==> src/rtl/imem_loader.sv <==
// Boot loader: assembles a count-prefixed byte stream into 16-bit words for the instruction memory.
// Optional trailing XOR checksum is built when IMEM_LOADER_CHECKSUM_EN is defined.
module imem_loader #(
    parameter logic [7:0] BASE_ADDR = 8'h00
) (
    input  logic        clk,
    input  logic        reset,
    input  logic [7:0]  rx_data,
    input  logic        rx_valid,
    output logic        rx_ready,
    output logic        wr_en,
    output logic [7:0]  wr_addr,
    output logic [15:0] wr_data,
    output logic        cpu_hold,
    output logic        done,
    output logic        err
);

`ifdef IMEM_LOADER_CHECKSUM_EN
    typedef enum logic [2:0] {
        S_COUNT = 3'd0,
        S_HI    = 3'd1,
        S_LO    = 3'd2,
        S_WRITE = 3'd3,
        S_CHK   = 3'd4,
        S_DONE  = 3'd5,
        S_ERR   = 3'd6
    } state_t;
`else
    typedef enum logic [2:0] {
        S_COUNT = 3'd0,
        S_HI    = 3'd1,
        S_LO    = 3'd2,
        S_WRITE = 3'd3,
        S_DONE  = 3'd5
    } state_t;
`endif

    state_t      state_q;
    logic [7:0]  count_q;
    logic [7:0]  index_q;
    logic [7:0]  hi_q;
    logic        rx_ready_q;
    logic        wr_en_q;
    logic [7:0]  wr_addr_q;
    logic [15:0] wr_data_q;
    logic        cpu_hold_q;
    logic        done_q;
    logic        accept;
`ifdef IMEM_LOADER_CHECKSUM_EN
    logic [7:0]  xor_q;
    logic        err_q;
`endif

    // rx_ready is a register, so accept never feeds back combinationally into it
    assign accept = rx_valid & rx_ready_q;

    always_ff @(posedge clk) begin
        if (reset) begin
            state_q    <= S_COUNT;
            count_q    <= '0;
            index_q    <= '0;
            hi_q       <= '0;
            rx_ready_q <= 1'b1;
            wr_en_q    <= 1'b0;
            wr_addr_q  <= '0;
            wr_data_q  <= '0;
            cpu_hold_q <= 1'b1;
            done_q     <= 1'b0;
`ifdef IMEM_LOADER_CHECKSUM_EN
            xor_q      <= '0;
            err_q      <= 1'b0;
`endif
        end else begin
            wr_en_q <= 1'b0;
            case (state_q)
                S_COUNT: if (accept) begin
                    count_q <= rx_data;
                    index_q <= '0;
`ifdef IMEM_LOADER_CHECKSUM_EN
                    xor_q   <= rx_data;
`endif
                    state_q <= S_HI;
                end
                S_HI: if (accept) begin
                    hi_q    <= rx_data;
`ifdef IMEM_LOADER_CHECKSUM_EN
                    xor_q   <= xor_q ^ rx_data;
`endif
                    state_q <= S_LO;
                end
                S_LO: if (accept) begin
                    wr_en_q    <= 1'b1;
                    wr_addr_q  <= BASE_ADDR + index_q;
                    wr_data_q  <= {hi_q, rx_data};
`ifdef IMEM_LOADER_CHECKSUM_EN
                    xor_q      <= xor_q ^ rx_data;
`endif
                    rx_ready_q <= 1'b0;
                    state_q    <= S_WRITE;
                end
                S_WRITE: begin
                    // count of 0 wraps to 8'hFF here, giving a 256-word image
                    if (index_q == count_q - 8'd1) begin
`ifdef IMEM_LOADER_CHECKSUM_EN
                        rx_ready_q <= 1'b1;
                        state_q    <= S_CHK;
`else
                        done_q     <= 1'b1;
                        cpu_hold_q <= 1'b0;
                        state_q    <= S_DONE;
`endif
                    end else begin
                        index_q    <= index_q + 8'd1;
                        rx_ready_q <= 1'b1;
                        state_q    <= S_HI;
                    end
                end
`ifdef IMEM_LOADER_CHECKSUM_EN
                S_CHK: if (accept) begin
                    rx_ready_q <= 1'b0;
                    if (rx_data == xor_q) begin
                        done_q     <= 1'b1;
                        cpu_hold_q <= 1'b0;
                        state_q    <= S_DONE;
                    end else begin
                        err_q   <= 1'b1;
                        state_q <= S_ERR;
                    end
                end
`endif
                default: ;
            endcase
        end
    end

    assign rx_ready = rx_ready_q;
    assign wr_en    = wr_en_q;
    assign wr_addr  = wr_addr_q;
    assign wr_data  = wr_data_q;
    assign cpu_hold = cpu_hold_q;
    assign done     = done_q;
`ifdef IMEM_LOADER_CHECKSUM_EN
    assign err      = err_q;
`else
    assign err      = 1'b0;
`endif

endmodule
==> config.mk <==
export PLATFORM = asap7
export DESIGN_NAME = imem_loader
export DESIGN_NICKNAME = d
export VERILOG_FILES = /design/src/rtl/imem_loader.sv
export SDC_FILE = /design/constraint.sdc
export NUM_CORES = 1
export LEC_CHECK = 0
export BUFFER_PORTS_ARGS = -buffer_cell BUFx2_ASAP7_75t_R
export CAP_MARGIN = 20
export CELL_PAD_IN_SITES_DETAIL_PLACEMENT = 1
export CELL_PAD_IN_SITES_GLOBAL_PLACEMENT = 2
export CORE_MARGIN = 1
export CORE_UTILIZATION = 38
export CORNER = BC
export CTS_CLUSTER_SIZE = 25
export DETAILED_ROUTE_END_ITERATION = 8
export HOLD_SLACK_MARGIN = 10.0
export PLACE_DENSITY_LB_ADDON = 0.1
export SLEW_MARGIN = 20
export SYNTH_ARGS = -nofsm -noshare
export SYNTH_HDL_FRONTEND = slang
export SYNTH_SLANG_ARGS = --single-unit
==> constraint.sdc <==
# times in ps, capacitances in fF
create_clock -name clk -period 605 [get_ports clk]
set_clock_uncertainty 15 [all_clocks]
set_input_delay 60.5 -clock clk [delete_from_list [all_inputs] [get_ports clk]]
set_output_delay 60.5 -clock clk [all_outputs]
set_load 2 [all_outputs]
**After elaboration in Yosys (flattened, before gate mapping)**

Cells that the tools add are included.
W data, S select, Z words.

- Register bits: 55
- Input bits: 11
- Output and inout bits: 29
- Word-level logic and storage cells: 46

- Add/subtract/negate cells: 2
- Equal/unequal tests: 8
- Mux-type cells: 12
- Bitwise logic cells: 2
- Reductions and logical operators: 12

Operator list:

| cell | number |
|---|---|
| $mux W8 | 2 |
| $pmux W8 S2 | 1 |
| $mux W3 | 4 |
| $pmux W3 S4 | 1 |
| $add A8 B1 Y8 const B | 1 |
| $eq A8 B8 Y1 | 1 |
| $ne A2 B2 Y1 const B | 4 |
| $reduce_and A2 Y1 | 4 |
| $sub A8 B1 Y8 const B | 1 |
| $eq A3 B2 Y1 const B | 2 |
| $reduce_and A3 Y1 | 2 |
| $reduce_and A4 Y1 | 1 |
| $reduce_bool A2 Y1 | 2 |
| $reduce_bool A4 Y1 | 1 |
| $eq A3 B1 Y1 const B | 1 |
| $logic_not A3 Y1 | 1 |
| $mux W1 | 3 |
| $pmux W1 S2 | 1 |
| $reduce_or A2 Y1 | 1 |
| $and A1 B1 Y1 | 1 |
| $not A1 Y1 | 1 |

**Logic depth before layout (Yosys ltp)**

- Depth in word-level cells: 4
- Gate-level depth with buffers: 8
- Gate-level depth less buffers: 6

**Worst setup path before layout**

Ideal clock, no wire load.

- Path type: register to register
- Start: reg count_q[0]
- End: reg index_q[1]
- Library setup time: 15.3 ps
- Arrival: 201.3 ps
- Data required time: 574.7 ps
- Path slack: 373.5 ps
- Stages on the path, launching flop included: 8
- Path buffers: 1
- Clock period less this slack: 231.5 ps
- Cells stage by stage: DFFHQNx1 -> BUFx6f -> AND4x2 -> XNOR2x2 -> OA211x2 -> AND2x2 -> NAND2x2 -> AO221x2

- Cells in the longest elaborated chain, start to end: 4

Ends and longest elaborated chain:

| element | line | text |
|---|---|---|
| start: declaration | 40 | `logic [7:0] count_q;` |
| start signal: assignment | 78 | `count_q <= rx_data;` |
| $sub A8 B1 Y8 | 104 | `if (index_q == count_q - 8'd1) begin` |
| $eq A8 B8 Y1 | 104 |  |
| $ne A2 B2 Y1 (no source line) | - |  |
| $reduce_and A3 Y1 (no source line) | - |  |
| end signal: assignment | 114 | `index_q <= index_q + 8'd1;` |
| end: declaration | 41 | `logic [7:0] index_q;` |

No other way between the ends.
A chain may end at the register's enable or synchronous reset.

**Worst setup path in the final report**

- Start: reg state_q[1]
- End: reg index_q[5]

- Cells in the longest elaborated chain, start to end: 3
- Elaborated cells on any way between the ends: 7
- Those cells by class: 3 x eq/ne; 1 x mux; 3 x reduce/logical

Ends and longest elaborated chain:

| element | line | text |
|---|---|---|
| start: declaration | 39 | `state_t state_q;` |
| start signal: assignment | 60 | `state_q <= S_COUNT;` |
| start signal: assignment | 83 | `state_q <= S_HI;` |
| start signal: assignment | 90 | `state_q <= S_LO;` |
| $eq A3 B2 Y1 or $logic_not A3 Y1 (tied branches) | 76 | `case (state_q)` |
| $ne A2 B2 Y1 (no source line) or $reduce_bool A2 Y1 (tied branches) | - |  |
| $reduce_and A3 Y1 (no source line) | - |  |

Parallel ways exist; a longest one is shown, timed or not.

==> impl_metrics.env <==
export IMPL_status="finished clean"
export IMPL_cts_sinks=55
export IMPL_hold_class="in -> reg"
export IMPL_yosys_area_share_simple_pct=22.85
export IMPL_fp_dieH_um=12.17
export IMPL_synth_area_top_cells="DFFHQNx1, OA211x2, NAND2x1"
export IMPL_fmax_ghz=3.642
export IMPL_synth_top_area_share_pct=40.80
export IMPL_dieArea_um2=148.1
export IMPL_hold_viol=0
export IMPL_postRouteWirelength_um=738
export IMPL_post_synth_cell_area_avg_um2=0.1289
export IMPL_synth_xor_area_share_pct=3.672
export IMPL_gp_congestion=0.5323
export IMPL_placementRows=37
export IMPL_period_share_pct=45.38
export IMPL_cts_tree="done"
export IMPL_h_tree_depth=2
export IMPL_cp_arrival_ps=305
export IMPL_hpwl_um=524.1
export IMPL_min_period_ps=274.6
export IMPL_fin_nets=337
export IMPL_ys_warn_count=1
export IMPL_core_area_um2=100.9
export IMPL_area_growth_pct=10.50
export IMPL_path_max_fanout=18
export IMPL_wl_per_cell_um=1.840
export IMPL_synth_comb_area_leader="simple AND/OR/NAND/NOR gates"
export IMPL_rsz0062_at_grt="no"
export IMPL_required_ps=635
export IMPL_path_class="reg -> reg"
export IMPL_p_per_area_mw_per_mm2=6309
export IMPL_cts_hold_buf=0
export IMPL_cts_setup_buffers=0
export IMPL_syn_nets=316
export IMPL_drive_above_1_share_pct=39.14
export IMPL_drt_vias_per_instance=6.576
export IMPL_maxCapViolations=0
export IMPL_final_common_cell="DFFHQNx1"
export IMPL_wl_m3_um=334
export IMPL_drt_pass1_iterations=3
export IMPL_grt_total_usage_pct=6.355
export IMPL_drtIter0Drc=105
export IMPL_final_cell_area_um2=43.43
export IMPL_fin_setup_tns_ps=0
export IMPL_critPathLaunchType="flop"
export IMPL_leakage_nw=27.91
export IMPL_worstSetupEndpointType="flop"
export IMPL_synthAdderAreaFrac_pct=0
export IMPL_ys_ff_latch=55
export IMPL_ys_types=31
export IMPL_drc=0
export IMPL_worst_path_max_delay_cell="OR5x1"
export IMPL_grt_max_degree=51
export IMPL_nFillCells=638
export IMPL_slew_violations=0
export IMPL_detail_route_antenna_nets=0
export IMPL_cts_max_path_buffers=2
export IMPL_io_buffers=38
export IMPL_whs_ps=10.84
export IMPL_ys_seq_area_share_pct=40.80
export IMPL_cts_buffers=5
export IMPL_insertion_delay_ps=47
export IMPL_gr_total_overflow=0
export IMPL_synth_area_um2=39.31
export IMPL_irDropWorstVdd_uv=1704
export IMPL_die_x_um=12.17
export IMPL_synth_top_cell_by_area="DFFHQNx1"
export IMPL_critPathMaxStageDelay_ps=76
export IMPL_final_cell_mix="DFFHQNx1, OA211x2, BUFx2"
export IMPL_syn_inst=305
export IMPL_grt_pass1_vias=2595
export IMPL_antennaDiodeCount=0
export IMPL_pin_count=40
export IMPL_grt_first_pass_wirelength_mm=1.239
export IMPL_start_util_pct=38.97
export IMPL_placed_cell_area_um2=42.33
export IMPL_slew_headroom_pct=34.21
export IMPL_setup_viol=0
export IMPL_cts_resized_gates=0
export IMPL_cts_root_buf="BUFx2"
export IMPL_multi_input_area_um2=19.39
export IMPL_synth_compound_area_share_pct=22.81
export IMPL_wl_m4_um=41
export IMPL_tightest_slew_ps=210.5
export IMPL_path_cells="INVx1 -> OR5x1 -> AND2x2 -> AO222x2 -> OA21x2"
export IMPL_num_vias=2637
export IMPL_clk_pin_slew_ps=43
export IMPL_seq_area_um2=16.04
export IMPL_post_route_util_pct=43.06
export IMPL_m2_length_um=338
[path summary, 6_finish.rpt]
| path | start | to | slack (ps) | cells after the start |
|---|---|---|---|---|
| setup / recovery | state_q[1] | index_q[5] | 330 | 5 |
| hold / removal | reset | done | 11 | 2 |
| setup reg to reg | state_q[1] | index_q[5] | 330 | 5 |
| hold reg to reg | done | done | 24 | 1 |
[state kept, by name, indices dropped and copies added, names as in the netlist]
name      count
state_q       3
wr_en         1
cpu_hold      1
done          1
index_q       8
wr_data      16
wr_addr       8
count_q       8
rx_ready      1
hi_q          8
[report_power, final]
group          total (mW)  switching (mW)  internal (mW)
sequential          0.153         0.00646          0.146
clock              0.0684          0.0515         0.0169
combinational      0.0531          0.0281         0.0250
total               0.274          0.0861          0.188
[cell families (layout without fill, tap and decap cells)]
logic type,Yosys count,count (layout)
compound gates,79,79
xor+xnor,9,9
buf+inv,67,89
flops,55,55
other cells,1,1
simple gates,94,94
[worst max-delay path: cells and delay by family, from the launching register on]
family | cells | cell delay, ps
buffers and inverters | 1 | 20
AO/OA/AOI/OAI | 2 | 48
flip-flops | 1 | 67
AND/OR/NAND/NOR | 2 | 114
[synthesized netlist by cell type, drive strengths merged]
cell    number
BUF         25
XNOR2        6
AO221        3
OA21        11
OR5          4
TIELO        1
NAND3        2
AO21         9
AND2         7
OAI21        3
NOR2         4
AND4         6
OR2          3
AND3        10
DFFHQN      55
OA211       45
NAND2       39
AND5         5
NOR3         2
AO32         1
AOI21        6
INV         42
AO222        1
XOR2         3
OR3         12
[through the flow]
stage | std cells | total power, mW | setup slack (ps)
5_1_grt | 401 | 0.2818 | 322.8
6_report | 401 | 0.2740 | 330.4
4_1_cts | 401 | 0.2762 | 333.1
3_5_place_dp | 393 | 0.2109 | 329.7
2_1_floorplan | 305 | 0.2054 | 373.5
3_3_place_gp | 393 | 0.2105 | 332.1
[per-layer routing]
layer  share of wire (%)  track usage, %
M2                    46           15.63
M3                    45           11.75
M4                   5.6           1.684
M5                   3.3           2.156
M6                     0               0
M7                     0               0
[cell type report]
cell class                      instances  share of cell area (%)
Clock buffer                            5                  0.8392
Clock inverter                          3                   1.712
Inverter                               42                   4.230
Multi-Input combinational cell        182                   44.65
Sequential cell                        55                   36.93
Tap cell                               74                   4.968
Tie cell                                1                  0.1007
Timing Repair Buffer                   39                   6.579
Note: power is estimated with default switching activity, not from simulation.
